--- src/rtl/alu_pkg.sv ---
// Shared definitions for the ALU issue stage: ALUControl codes, LEGv8
// opcode constants, the buffered command type and the buffer state encoding.
package alu_pkg;

   // ALUControl codes consumed by the 64-bit datapath ALU
   localparam logic [3:0] ALU_AND   = 4'b0000;
   localparam logic [3:0] ALU_ORR   = 4'b0001;
   localparam logic [3:0] ALU_ADD   = 4'b0010;
   localparam logic [3:0] ALU_SUB   = 4'b0110;
   localparam logic [3:0] ALU_PASSB = 4'b0111;
   // NOR is reserved for the ALU but no opcode here ever selects it
   localparam logic [3:0] ALU_NOR   = 4'b1100;

   // LEGv8 opcode field values, instr[31:21]
   localparam logic [10:0] OP_ADD  = 11'b10001011000;
   localparam logic [10:0] OP_SUB  = 11'b11001011000;
   localparam logic [10:0] OP_AND  = 11'b10001010000;
   localparam logic [10:0] OP_ORR  = 11'b10101010000;
   localparam logic [10:0] OP_LDUR = 11'b11111000010;
   localparam logic [10:0] OP_STUR = 11'b11111000000;
   // CBZ only fixes the top eight bits; the low three are don't-care
   localparam logic [10:0] OP_CBZ      = 11'b10110100000;
   localparam logic [10:0] OP_CBZ_MASK = 11'b11111111000;

   // One buffered command: ALU control code plus the unmatched-opcode flag
   typedef struct packed {
      logic [3:0] ctrl;
      logic       illegal;
   } alu_cmd_t;

   // Occupancy of the two-slot skid buffer
   typedef enum logic [1:0] {
      BUF_EMPTY = 2'd0,
      BUF_ONE   = 2'd1,
      BUF_TWO   = 2'd2
   } buf_state_e;

   // Priority decode of an opcode; anything unmatched becomes AND with illegal set
   function automatic alu_cmd_t alu_decode(input logic [10:0] opcode);
      alu_cmd_t cmd;
      cmd.ctrl    = ALU_AND;
      cmd.illegal = 1'b0;
      if (opcode == OP_ADD)                              cmd.ctrl = ALU_ADD;
      else if (opcode == OP_SUB)                         cmd.ctrl = ALU_SUB;
      else if (opcode == OP_AND)                         cmd.ctrl = ALU_AND;
      else if (opcode == OP_ORR)                         cmd.ctrl = ALU_ORR;
      else if (opcode == OP_LDUR)                        cmd.ctrl = ALU_ADD;
      else if (opcode == OP_STUR)                        cmd.ctrl = ALU_ADD;
      else if ((opcode & OP_CBZ_MASK) == OP_CBZ)         cmd.ctrl = ALU_PASSB;
      else                                               cmd.illegal = 1'b1;
      return cmd;
   endfunction

endpackage

--- src/rtl/alu_skid_buffer.sv ---
// Two-entry valid/ready skid buffer over alu_cmd_t. The main slot drives the
// outputs; the skid slot catches one extra command so that in_ready_o is a
// flop and never depends combinationally on out_ready_i.
module alu_skid_buffer
   import alu_pkg::*;
(
   input  logic     clk,
   input  logic     reset,
   input  logic     in_valid_i,
   output logic     in_ready_o,
   input  alu_cmd_t in_cmd_i,
   output logic     out_valid_o,
   input  logic     out_ready_i,
   output alu_cmd_t out_cmd_o
);

   buf_state_e state_q, state_d;
   alu_cmd_t   main_q, main_d;
   alu_cmd_t   skid_q, skid_d;
   logic       inReady_q, inReady_d;
   logic       accept;
   logic       handshake;

   assign accept      = in_valid_i & inReady_q;
   assign handshake   = (state_q != BUF_EMPTY) & out_ready_i;
   assign in_ready_o  = inReady_q;
   assign out_valid_o = (state_q != BUF_EMPTY);
   assign out_cmd_o   = main_q;

   // Next-state and slot movement; in TWO the input side is closed so in_valid is ignored
   always_comb begin
      state_d = state_q;
      main_d  = main_q;
      skid_d  = skid_q;
      case (state_q)
         BUF_EMPTY: begin
            if (accept) begin
               main_d  = in_cmd_i;
               state_d = BUF_ONE;
            end
         end
         BUF_ONE: begin
            if (accept && handshake) begin
               main_d = in_cmd_i;
            end else if (handshake) begin
               state_d = BUF_EMPTY;
            end else if (accept) begin
               skid_d  = in_cmd_i;
               state_d = BUF_TWO;
            end
         end
         BUF_TWO: begin
            if (handshake) begin
               main_d  = skid_q;
               skid_d  = '0;
               state_d = BUF_ONE;
            end
         end
         default: state_d = BUF_EMPTY;
      endcase
      inReady_d = (state_d != BUF_TWO);
   end

   // Register the buffer state, both slots and the registered ready flag
   always_ff @(posedge clk) begin
      if (reset) begin
         state_q   <= BUF_EMPTY;
         main_q    <= '0;
         skid_q    <= '0;
         inReady_q <= 1'b1;
      end else begin
         state_q   <= state_d;
         main_q    <= main_d;
         skid_q    <= skid_d;
         inReady_q <= inReady_d;
      end
   end

endmodule

--- src/rtl/alu_issue_stage.sv ---
// Issue stage ahead of the 64-bit ALU: decodes LEGv8 opcodes into ALUControl
// codes, buffers them in a two-entry skid buffer and counts issued commands.
// Build option: define ALU_ISSUE_ILLEGAL_EN to report unmatched opcodes on
// out_illegal; without it the illegal bit is held at zero.
module alu_issue_stage
   import alu_pkg::*;
#(
   parameter int CNT_W = 16
) (
   input  logic             clk,
   input  logic             reset,
   input  logic             in_valid,
   output logic             in_ready,
   input  logic [10:0]      in_opcode,
   output logic             out_valid,
   input  logic             out_ready,
   output logic [3:0]       out_alu_control,
   output logic             out_illegal,
   output logic [CNT_W-1:0] issued_count
);

   alu_cmd_t         decCmd;
   alu_cmd_t         bufCmd;
   logic [CNT_W-1:0] count_q, count_d;
   logic             handshake;

   // Decode the incoming opcode; without the illegal feature the flag is forced
   // to zero so the stored bit is a constant and gets trimmed
   always_comb begin
      decCmd = alu_decode(in_opcode);
`ifdef ALU_ISSUE_ILLEGAL_EN
      decCmd.illegal = decCmd.illegal;
`else
      decCmd.illegal = 1'b0;
`endif
   end

   alu_skid_buffer u_buffer (
      .clk         (clk),
      .reset       (reset),
      .in_valid_i  (in_valid),
      .in_ready_o  (in_ready),
      .in_cmd_i    (decCmd),
      .out_valid_o (out_valid),
      .out_ready_i (out_ready),
      .out_cmd_o   (bufCmd)
   );

   assign out_alu_control = bufCmd.ctrl;
   assign out_illegal     = bufCmd.illegal;
   assign handshake       = out_valid & out_ready;
   assign issued_count    = count_q;

   // Saturating increment: the counter parks at all-ones
   always_comb begin
      count_d = count_q;
      if (handshake && (count_q != {CNT_W{1'b1}})) begin
         count_d = count_q + {{(CNT_W-1){1'b0}}, 1'b1};
      end
   end

   // Issued-command counter; reset wins over a same-cycle handshake
   always_ff @(posedge clk) begin
      if (reset) begin
         count_q <= '0;
      end else begin
         count_q <= count_d;
      end
   end

endmodule

--- config.mk ---
export PLATFORM = asap7
export DESIGN_NAME = alu_issue_stage
export DESIGN_NICKNAME = d
export VERILOG_FILES = /design/src/rtl/alu_pkg.sv /design/src/rtl/alu_skid_buffer.sv /design/src/rtl/alu_issue_stage.sv
export SDC_FILE = /design/constraint.sdc
export NUM_CORES = 1
export LEC_CHECK = 0
export BUFFER_PORTS_ARGS = -buffer_cell BUFx3_ASAP7_75t_R
export CORE_MARGIN = 2.5
export CORE_UTILIZATION = 25
export CORNER = TC
export CTS_BUF_LIST = BUFx8_ASAP7_75t_R
export DETAILED_ROUTE_END_ITERATION = 6
export SYNTH_ARGS = -nofsm -noshare
export SYNTH_HDL_FRONTEND = slang
export SYNTH_SLANG_ARGS = --single-unit
--- constraint.sdc ---
# times in ps, capacitances in fF
create_clock -name clk -period 350 [get_ports clk]
set_input_delay 35 -clock clk [delete_from_list [all_inputs] [get_ports clk]]
set_output_delay 35 -clock clk [all_outputs]
set_load 2 [all_outputs]
==> results.md, run 1 <==
Synth:
- After synthesis, the cell types taking the most area are DFFHQNx1 34%, INVx1 7.9%, OR4x1 4.7%.
- Of the synthesized area, sequential elements account for 33.7%.
- The top cell type by area accounts for 33.7% of the synthesized area.
- For this run, the number of Yosys warnings is 1.
- The dominant register cell in the synthesized netlist is DFFHQNx1.
- The distinct cell type count of the synthesized netlist is 30.
- The mean area per synthesized cell is 0.119 um2.
- The cell area after synthesis is 21.6 um2.
- The biggest area contributor in the post-synthesis netlist is DFFHQNx1.
- Counting every instance in the synthesized netlist gives 182.
- The total of flip-flops plus latches after synthesis is 25.
- Counting flops with an async set or reset pin after synthesis yields a share of 0%.

Place:
- Routability-driven placement finished with a final weighted congestion of 0.532.
- After detailed placement, the design holds a cell count of 277.
- The count of input and output buffers is 35.
- The worst slack at placement is 55.7 ps.
- The half-perimeter wire length after detailed placement is 393 um.

Route:
- Detailed routing inserted a total of 1668 vias.
- The first routing iteration left 20 violations.
- The number of vias per cell is 5.94.
- The number of detailed-route iterations in the first pass is 4.
- The routed wire length on M3 is 196 um.
- After detailed routing, the M4 layer carries 53 um of wire.
- For this block, wires on M2 add up to 196 um.
- The sum of routed wire length over all layers is 470 um.
- For this run, design rule violations remaining after detail routing come to 0.
- After detailed routing, the average wire length per cell comes to 1.67 um.
- The number of antenna-violating nets in the routed design is 0.

STA:
- After layout, the worst setup slack is 59.1 ps.
- The minimum clock period after layout is 291 ps.
- The final number of max-transition violations is 0.
- The count of endpoints failing setup in the final report is 0.
- The final worst clock skew is 1.83 ps.
- The final number of hold-violating endpoints is 0.
- The slew at the pin with the worst max-slew slack is 122 ps.
- The timing-limited maximum frequency is 3440 MHz.
- Dividing the final minimum period by the clock period gives 83.1%.
- Setup repair after global routing left no endpoint under its margin.
- The headroom to the max-slew limit is 61.7%.
- The setup TNS after final layout is 0 ps.

Power and ir drop:
- Overall power consumption after layout is estimated at 168 uW.
- VDD sags by at most 1970 uV.
- The leakage component of the power is 0.0243 uW.
- The power per cell area is 6320 nW/um2.

Clock network:
- The sink count of the clock tree is 25.
- The CTS H-tree depth is 1.
- Hold repair after CTS inserted 0 buffers.
- The source-to-sink clock delay at the later pin of the worst-skew pair is 46 ps.
- Post-CTS timing repair inserted 0 buffers for setup.
- The tree is rooted in a BUFx8.
- TritonCTS created 3 clock buffers.
- The clock transition at the registers of the reported paths is 17 ps.
- The clock passes through at most 2 buffers.
- After clock tree synthesis, the repair step resized 0 gates.
- The CTS tree is done.

Floorplanning:
- In this run the count of I/O pins placed on the die edge is 38.
- The die width is 14.3 um.
- The floorplan step set the die height to 14.3 um.
- The total die area is 204 um2.
- The core region area is 82.3 um2.
- The initial core utilization is 26.3%.
- The floorplan has 33 rows.

Setup path:
- The delay contributed by the slowest stage of the critical path is 70 ps.
- The worst setup path is of the flop to flop kind.
- The required time of the critical path is 391 ps.
- The endpoint type of the worst setup path is a flop.
- STA classifies the critical path startpoint as a flop.
- The slowest stage of the critical path is the OR5x2 cell.
- Walking the worst path, the cells encountered are OR5x1 -> OR5x2 -> AND3x1 -> AO21x1 -> OA211x2.
- Of all nets on the critical path, the largest fanout is 5.
- Data on the critical path arrives at its endpoint at 332 ps.

Layout:
- The repair_antennas step left the layout with diodes totalling 0.
- The net total in the final layout is 231.
- Leaving out fill and tap cells, the most frequent cell in the layout is INVx1.
- The library cells used most frequently in the layout, excluding fill and tap cells, are 40 x INVx1, 37 x BUFx3, 25 x DFFHQNx1, 10 x OR4x1, 9 x OA21x2.
- The count of non-filler cells in the finished layout is 281.
- The layout overhead on the synthesized area is 22.8%.
- In the final layout, the share of cells above drive strength 1 is 30.7%.

Min path:
- In this run the worst hold path is classified as input port to flop.

GRT:
- Entering global routing, the biggest net connects 18 pins.
- The total overflow reported by the global router is 0.
- The number of global-route vias before repair is 1566.
- The wire length of the first global-routing pass is 765 um.
- The total global-route track usage is 2.82%.

Outcome:
- The run finished with clean final reports.

Flow run:
- Max-cap violations in this run came to 0.
[flip-flops by register name, indices dropped and copies added, names as in the netlist]
signal	cells
u_buffer.out_cmd_o	3
u_buffer.in_ready_o	1
u_buffer.state_q	2
issued_count	16
u_buffer.skid_q	3
[worst max-delay path, delay by kind of cell, from the launching register on]
kind | cells | cell delay (ps)
simple gates | 3 | 161
flops | 1 | 68
compound gates | 2 | 56
[layer usage]
metal / vias to the layer above / GRT usage [%] / part of all wire, %
M5: 0 / 1.00 / 5.1
M1: 698 / - / -
M3: 76 / 4.82 / 42
M6: 0 / 0 / 0
M2: 878 / 6.21 / 42
M4: 16 / 1.80 / 11
M7: - / 0 / 0
[report_power, final]
| group | internal (uW) | switching [uW] |
|---|---|---|
| clock | 29.9 | 25.9 |
| combinational | 10.8 | 13.4 |
| sequential | 86.5 | 1.18 |
| total | 127 | 40.5 |
[final timing paths]
check,slack (ps),depth (start not counted),to,startpoint
max reg2reg,59,5,issued_count[7],issued_count[2]
min,11,2,issued_count[15],reset
max,59,5,issued_count[7],issued_count[2]
min reg2reg,62,1,issued_count[15],issued_count[15]
[logic make-up after synthesis]
group,count (synthesis),synth area share [%]
AO/OA/AOI/OAI,38,20.7
flip-flops,25,33.7
other,1,0.202
XOR/XNOR,2,1.62
AND/OR/NAND/NOR,68,31.9
buffers and inverters,48,11.8
[per-stage QoR]
| stage | hold WS, ps | utilization (%) | cell area, um2 |
|---|---|---|---|
| 2_1_floorplan | 59.0 | - | 21.7 |
| 3_3_place_gp | 61.6 | 31.6 | 26.0 |
| 3_5_place_dp | 61.3 | 31.6 | 26.0 |
| 4_1_cts | 12.6 | 32.3 | 26.5 |
| 5_1_grt | 13.5 | 32.3 | 26.5 |
| 6_report | 10.7 | 32.3 | 26.5 |
[layout make-up]
cell class | instances | area, um2
clock buffer | 3 | 0.525
clock inverter | 1 | 0.0437
fill | 411 | 55.7
multi-input combinational | 108 | 11.7
inverter | 39 | 1.71
tie | 2 | 0.0875
sequential | 25 | 7.29
tap | 66 | 1.92
timing repair buffer | 37 | 3.24
[Yosys cell counts, types with 5 or more instances]
cell,number
INVx1,39
DFFHQNx1,25
OR4x1,10
OA21x2,9
OR3x1,8
OR5x1,8
AND3x1,7
AND4x1,7
NAND2x1,7
AO21x1,6
AOI21x1,6
BUFx2,6
OAI21x1,5
Note: power is estimated with default switching activity, not from simulation.
==> run 2, diff against run 1 <==
==> constraint.sdc (replaced) <==
# times in ps, capacitances in fF
create_clock -name clk -period 300 [get_ports clk]
set_input_delay 30 -clock clk [delete_from_list [all_inputs] [get_ports clk]]
set_output_delay 30 -clock clk [all_outputs]
set_load 2 [all_outputs]
==> run 2 against run 1 <==
Against the previous run: die area unchanged; routed wire length up 6.4%; non-clock buffer count is 11 higher; global-route usage rose by 0.069 points; flip-flop and latch count is the same.
==> results.md, run 2 (synthesized netlist as in run 1, its figures left out) <==
Outcome:
- The flow ran to the end, and the final reports show no timing, DRC or antenna violations.

Floorplanning:
- The die width is 14.3 um (unchanged).
- The die outline height is 14.3 um (unchanged).
- The I/O pin count is 38 (unchanged).
- The core region area is 82.3 um2 (unchanged).
- The total die area is 204 um2 (unchanged).
- The standard-cell row count is 33 (unchanged).
- The initial core utilization is 26.3% (unchanged).

STA:
- The final number of max-transition violations is 0 (unchanged).
- The minimum clock period after layout is 278 ps (-12.6 ps).
- The headroom to the max-slew limit was 77.5% (+16 points).
- Setup repair after global routing left no endpoint under its margin.
- The slew at the pin with the worst max-slew slack is 72.1 ps (-50.4 ps).
- The setup TNS after final layout is 0 ps (unchanged).
- The timing-limited maximum frequency is 3590 MHz (+4.5%).
- The share of the clock period used by the worst path is 92.7% (+9.6 points).
- The minimum hold slack came to 4.56 ps (-6.17 ps).
- The count of endpoints failing setup in the final report is 0 (unchanged).
- The final number of hold-violating endpoints is 0 (unchanged).
- The final worst clock skew is 2.69 ps (+0.861 ps).

Setup path:
- The critical path is of the flop to flop type.
- The critical-path maximum fanout came to 7 (+2).
- The setup slack of the most critical reg-to-reg path is 22 ps (-37 ps).
- The required time of the critical path is 335 ps (-56 ps).
- The data arrival time of the critical path came to 314 ps (-18 ps).
- In this run the critical register-to-register path is launched from issued_count[6].
- STA classifies the critical path startpoint as a flop.
- The endpoint type of the worst setup path is a flop.
- The depth of the worst register-to-register path is 5 (unchanged).
- The endpoint of the worst-slack reg-to-reg timing path is issued_count[9].

Layout:
- The library cell used most frequently in the layout, excluding fill and tap cells, is BUFx3.
- The number of fill cells came to 408 (-0.73%).
- The total non-filler cell area in the finished layout was 27.5 um2 (+3.8%).
- The footprint of the flip-flops and latches came to 7.29 um2 (unchanged).
- In the layout the commonest cells are 48 x BUFx3, 39 x INVx1, 25 x DFFHQNx1, 10 x OR4x1, 9 x OA21x2.
- The area growth from synthesis to layout is 27.5%.
- The multi-input gate area in the final layout is 11.7 um2 (unchanged).
- The share of layout cells above drive strength 1 is 34.5% (+3.8 points).
- The utilization after layout came to 33.5% (+1.2 points).
- The net total in the final layout was 242 (+4.8%).
- The number of flip-flops in the largest register is 16 (unchanged).
- The diode insertion count for antenna repair is 0 (unchanged).

Power and ir drop:
- The switching power as a share of total power is 25.3% (+1.2 points).
- The internal power summed over all cells is 149 uW (+18%).
- The power per cell area is 7270 nW/um2 (+15%).
- The switching power total is 50.7 uW (+25%).
- The total design power came to 200 uW (+19%).
- The peak supply drop came to 3210 uV (+63%).
- The fraction of power consumed by combinational cells is 14.4% (about the same).
- The share of total power in the clock network is 34.7% (+1.5 points).
- The part of the power in registers is 50.9% (-1.4 points).
- The leakage component of the power is 0.0265 uW (+9.3%).

Clock network:
- The sink count of the clock tree is 25 (unchanged).
- The number of hold buffers added after CTS is 0 (unchanged).
- The CTS H-tree depth was 1 (unchanged).
- The post-CTS resize count is 0 (unchanged).
- The maximum clock insertion buffer count is 2 (unchanged).
- The number of clock buffers inserted by TritonCTS is 3 (unchanged).
- The buffers inserted during post-CTS setup optimization is 0 (unchanged).
- The CTS tree is done.
- The clock root buffer master is BUFx8.
- The clock transition at the registers of the reported paths came to 19 ps (+2 ps).
- The source-to-sink clock delay at the later pin of the worst-skew pair is 47 ps (+2 ps).

Min path:
- For hold timing, the worst endpoint is issued_count[15].
- The class of the most critical hold timing path is input port to flop.
- In this run the most critical hold path is launched from reset.
- The number of cells on the worst hold path is 2 (unchanged).

Route:
- The average routed wire per standard cell was 1.71 um (+2.4%).
- The number of vias in the routed layout is 1702 (+2.0%).
- The DRC violation count after routing is 0 (unchanged).
- The number of detailed-route iterations in the first pass is 3 (-1).
- The number of vias per cell was 5.83 (-1.8%).
- The number of antenna-violating nets in the routed design is 0 (unchanged).
- The DRC violation total after the first TritonRoute iteration is 36 (+80%).
- The sum of routed wire length over all layers was 500 um (+6.4%).

GRT:
- The total global-route track usage was 2.89% (+0.069 points).
- The total overflow reported by the global router came to 0 (unchanged).
- The number of global-route vias before repair is 1562 (-0.26%).
- The wire length of the first global-routing pass was 780 um (+2.0%).
- The maximum number of pins on one net before global-route repair is 16 (-2).

Place:
- The half-perimeter wire length after detailed placement is 413 um (+4.9%).
- The count of input and output buffers was 35 (unchanged).
- The post-placement cell area is 26.9 um2 (+3.7%).
- The global placer's final weighted congestion is 0.550 (+3.5%).

Flow run:
- The max-cap violation count is 0 (unchanged).
==> run 2: critical path, cell delays in order (launching register included) <==
cell      delay, ps
DFFHQNx1         63
OR5x1            52
OR5x2            72
NAND2x2          29
OA21x2           29
OA21x2           21
==> run 2: through the flow <==
stage / worst slack, ps / instances
3_5_place_dp: 22.7 / 288
5_1_grt: 16.7 / 292
4_1_cts: 23.7 / 292
6_report: 21.8 / 292
3_3_place_gp: 26.6 / 288
2_1_floorplan: 18.5 / 183
==> run 2: worst max-delay path by stage <==
| stage | start | to | cells past startpoint |
|---|---|---|---|
| 2_1_floorplan | issued_count[14] | issued_count[6] | 5 |
| 3_3_place_gp | issued_count[6] | issued_count[9] | 5 |
| 3_5_place_dp | issued_count[9] | issued_count[9] | 5 |
| 4_1_cts | issued_count[6] | issued_count[9] | 5 |
| 5_1_grt | issued_count[6] | issued_count[9] | 5 |
| 6_report | issued_count[6] | issued_count[9] | 5 |
==> run 2: final cells by class <==
class / instances / share of cell area, %
multi-input cells: 108 / 42.6
clock inverters: 1 / 0.318
clock buffers: 3 / 1.91
flip-flops and latches: 25 / 26.5
repair buffers: 48 / 15.2
well taps: 66 / 6.99
inverters: 39 / 6.19
tie cells: 2 / 0.318
==> run 2: metal layers <==
layer | routed length (um) | GRT usage (%) | vias to the layer above
M1 | - | - | 720
M2 | 210 | 6.30 | 889
M3 | 218 | 5.13 | 79
M4 | 58 | 2.09 | 14
M5 | 13 | 0.598 | 0
M6 | 0 | 0 | 0
M7 | 0 | 0 | -
==> run 2: power by group through the flow <==
stage	sequential (uW)	combinational (uW)	clock [uW]
6_report	102	28.8	69.4
2_1_floorplan	105	20.9	0
4_1_cts	102	29.2	70.6
5_1_grt	102	30.7	73.5
3_5_place_dp	106	29.1	0
3_3_place_gp	106	29.0	0
==> run 3, diff against run 2 <==
==> constraint.sdc (replaced) <==
# times in ps, capacitances in fF
create_clock -name clk -period 300 [get_ports clk]
set_input_delay 15 -clock clk [delete_from_list [all_inputs] [get_ports clk]]
set_output_delay 15 -clock clk [all_outputs]
set_load 2 [all_outputs]
==> run 3 against run 2 <==
Against the previous run: final area down 0.21%; maximum frequency up 0.66%; combinational power about the same; critical path depth unchanged; die area unchanged; total power down 1.5%; sequential share of layout area up 0.056 points; via count up 1.1%.
==> results.md, run 3 (synthesized netlist as in run 1, its figures left out) <==
Clock network:
- The clock root buffer master is BUFx8.
- The sink count of the clock tree is 25 (unchanged).
- The maximum clock insertion buffer count is 2 (unchanged).
- TritonCTS built the clock tree.
- The clock transition at the registers of the reported paths is 18 ps (about the same).
- The number of clock buffers inserted by TritonCTS is 3 (unchanged).
- The CTS H-tree depth came to 1 (unchanged).
- The source-to-sink clock delay at the later pin of the worst-skew pair is 47 ps (about the same).

Layout:
- The library cells used most frequently in the layout, excluding fill and tap cells, are 47 x BUFx3, 40 x INVx1, 25 x DFFHQNx1, 10 x OR4x1, 9 x OA21x2.
- The commonest non-fill, non-tap cell in the layout is BUFx3.
- The diode insertion count for antenna repair came to 0 (unchanged).
- The share of layout cells above drive strength 1 is 34.1% (-0.44 points).
- The net total in the final layout was 242 (unchanged).
- Relative to the synthesized area, the layout overhead comes to 27.2%.
- The number of flip-flops in the largest register is 16 (unchanged).
- The number of fill cells is 439 (+7.6%).

Floorplanning:
- The initial core utilization was 26.3% (unchanged).
- The total die area came to 204 um2 (unchanged).
- The standard-cell row count is 33 (unchanged).
- The die width is 14.3 um (unchanged).
- The core region area is 82.3 um2 (unchanged).
- The I/O pin count is 38 (unchanged).
- The die outline height is 14.3 um (unchanged).

STA:
- The setup TNS after final layout is 0 ps (unchanged).
- Setup repair after global routing left no endpoint under its margin.
- The minimum clock period after layout is 276 ps (-1.81 ps).
- The minimum hold slack is 6.82 ps (+2.27 ps).
- The slew at the pin with the worst max-slew slack is 120 ps (+48.1 ps).
- The timing-limited maximum frequency is 3620 MHz (+0.66%).
- The headroom to the max-slew limit is 62.4% (-15 points).
- The count of endpoints failing setup in the final report came to 0 (unchanged).
- The share of the clock period used by the worst path came to 92.1% (-0.60 points).
- The final number of max-transition violations is 0 (unchanged).
- The final worst clock skew is 2.50 ps (-0.191 ps).
- The final number of hold-violating endpoints is 0 (unchanged).

Route:
- The routed length on M2 was 212 um (+0.95%).
- The number of antenna-violating nets in the routed design was 0 (unchanged).
- The M4 wire length is 51 um (-12%).
- The DRC violation count after routing was 0 (unchanged).
- The number of vias in the routed layout is 1721 (+1.1%).
- The number of detailed-route iterations in the first pass came to 2 (-1).
- The DRC violation total after the first TritonRoute iteration is 29 (-19%).
- The sum of routed wire length over all layers is 498 um (-0.40%).
- The average routed wire per standard cell is 1.71 um (-0.40%).
- The routed wire length on M3 is 214 um (-1.8%).
- The number of vias per cell is 5.89 (+1.1%).
- The top layer used by detailed routing is M5.

Setup path:
- The cell at the slowest stage of the critical path is OR5x2.
- Traced cell by cell, the critical path runs through OR5x1 -> OR5x2 -> NAND2x2 -> OA21x2 -> OA21x2.
- The endpoint type of the worst setup path is a flop.
- The critical path launch point type is a flop.
- On the critical path the largest part of the delay comes from simple AND/OR/NAND/NOR gates.
- The critical-path maximum fanout is 7 (unchanged).
- The delay contributed by the slowest stage of the critical path is 71 ps (about the same).
- The data arrival time of the critical path is 311 ps (-2 ps).
- The category of the critical setup timing path is flop to flop.
- The number of buffer and inverter stages on the critical path was 0 (unchanged).
- Counting stages on the worst path, the most repeated cell is OA21x2.
- The required time of the critical path came to 335 ps (about the same).

Power and ir drop:
- The internal power summed over all cells was 149 uW (-0.61%).
- The power per cell area is 7180 nW/um2 (-1.3%).
- The switching power as a share of total power is 24.7% (-0.65 points).
- The part of the power in registers came to 51.8% (+0.9 points).
- The leakage component of the power was 0.0264 uW (-0.42%).
- The peak supply drop is 3270 uV (+1.9%).
- The switching power total is 48.7 uW (-4.0%).
- The fraction of power consumed by combinational cells came to 14.6% (+0.2 points).
- The share of total power in the clock network is 33.6% (-1.1 points).

Place:
- The count of input and output buffers is 35 (unchanged).
- The global placer's final weighted congestion came to 0.531 (-3.5%).
- The half-perimeter wire length after detailed placement is 410 um (-0.56%).

GRT:
- The total overflow reported by the global router was 0 (unchanged).
- The wire length of the first global-routing pass is 790 um (+1.3%).
- The maximum number of pins on one net before global-route repair is 18 (+2).
- The total global-route track usage was 2.88% (-0.0035 points).
- The number of global-route vias before repair was 1618 (+3.6%).

Flow run:
- The max-cap violation count is 0 (unchanged).

Min path:
- The tightest min-delay check is of the input port to flop type.

Outcome:
- The flow ran to the end, and the final reports show no timing, DRC or antenna violations.
-- run 3: cell type report --
| type | count | area (um2) | share of cell area, % |
|---|---|---|---|
| timing repair buffer | 48 | 4.18 | 15.2 |
| multi-input combinational | 108 | 11.7 | 42.7 |
| tie | 2 | 0.0875 | 0.318 |
| inverter | 39 | 1.71 | 6.21 |
| clock inverter | 1 | 0.0437 | 0.159 |
| sequential | 25 | 7.29 | 26.5 |
| clock buffer | 3 | 0.525 | 1.91 |
| tap | 66 | 1.92 | 7.00 |
-- run 3: power groups by stage --
stage          Clock, uW  Combinational (uW)  Sequential, uW
6_report            66.3                28.8             102
5_1_grt             69.5                30.6             102
4_1_cts             67.3                29.2             102
3_5_place_dp           0                28.8             106
3_3_place_gp           0                28.8             106
2_1_floorplan          0                20.9             105
-- run 3: worst paths after layout --
check	start	to	slack [ps]	depth (start not counted)
worst min-delay path	reset	issued_count[15]	7	3
worst max-delay path	issued_count[9]	issued_count[6]	24	5
worst max register to register	issued_count[9]	issued_count[6]	24	5
worst min register to register	u_buffer.out_cmd_o[1]	u_buffer.out_cmd_o[1]	63	1
-- run 3: per-layer routing --
metal | vias to the layer above | global-route usage (%)
M7 | - | 0
M6 | 0 | 0
M5 | 0 | 0.791
M4 | 14 | 2.01
M3 | 74 | 5.19
M2 | 913 | 6.12
M1 | 720 | -
-- run 3: per-stage QoR --
step | utilization (%) | power (uW) | instance area, um2 | instances | setup slack (ps)
after floorplan | - | 126 | 21.7 | 183 | 18.5
after global placement | 32.6 | 134 | 26.8 | 287 | 25.0
after global routing | 33.4 | 202 | 27.5 | 292 | 17.3
after detailed placement | 32.6 | 135 | 26.8 | 287 | 23.3
final | 33.4 | 197 | 27.5 | 292 | 23.6
after CTS | 33.4 | 199 | 27.5 | 292 | 25.9
-- run 3: timing repair --
| action | 4_1_cts | 5_1_grt |
|---|---|---|
| hold buffers | 1 | 0 |
| endpoints found under the hold margin | 8 | 0 |
| setup buffers | 0 | 0 |
| resized for setup | 0 | 0 |
-- run 3: worst reg2reg max path, stage by stage (launching register included) --
cell and delay, ps:
DFFHQNx1 59, OR5x1 57, OR5x2 71, NAND2x2 29, OA21x2 29, OA21x2 20
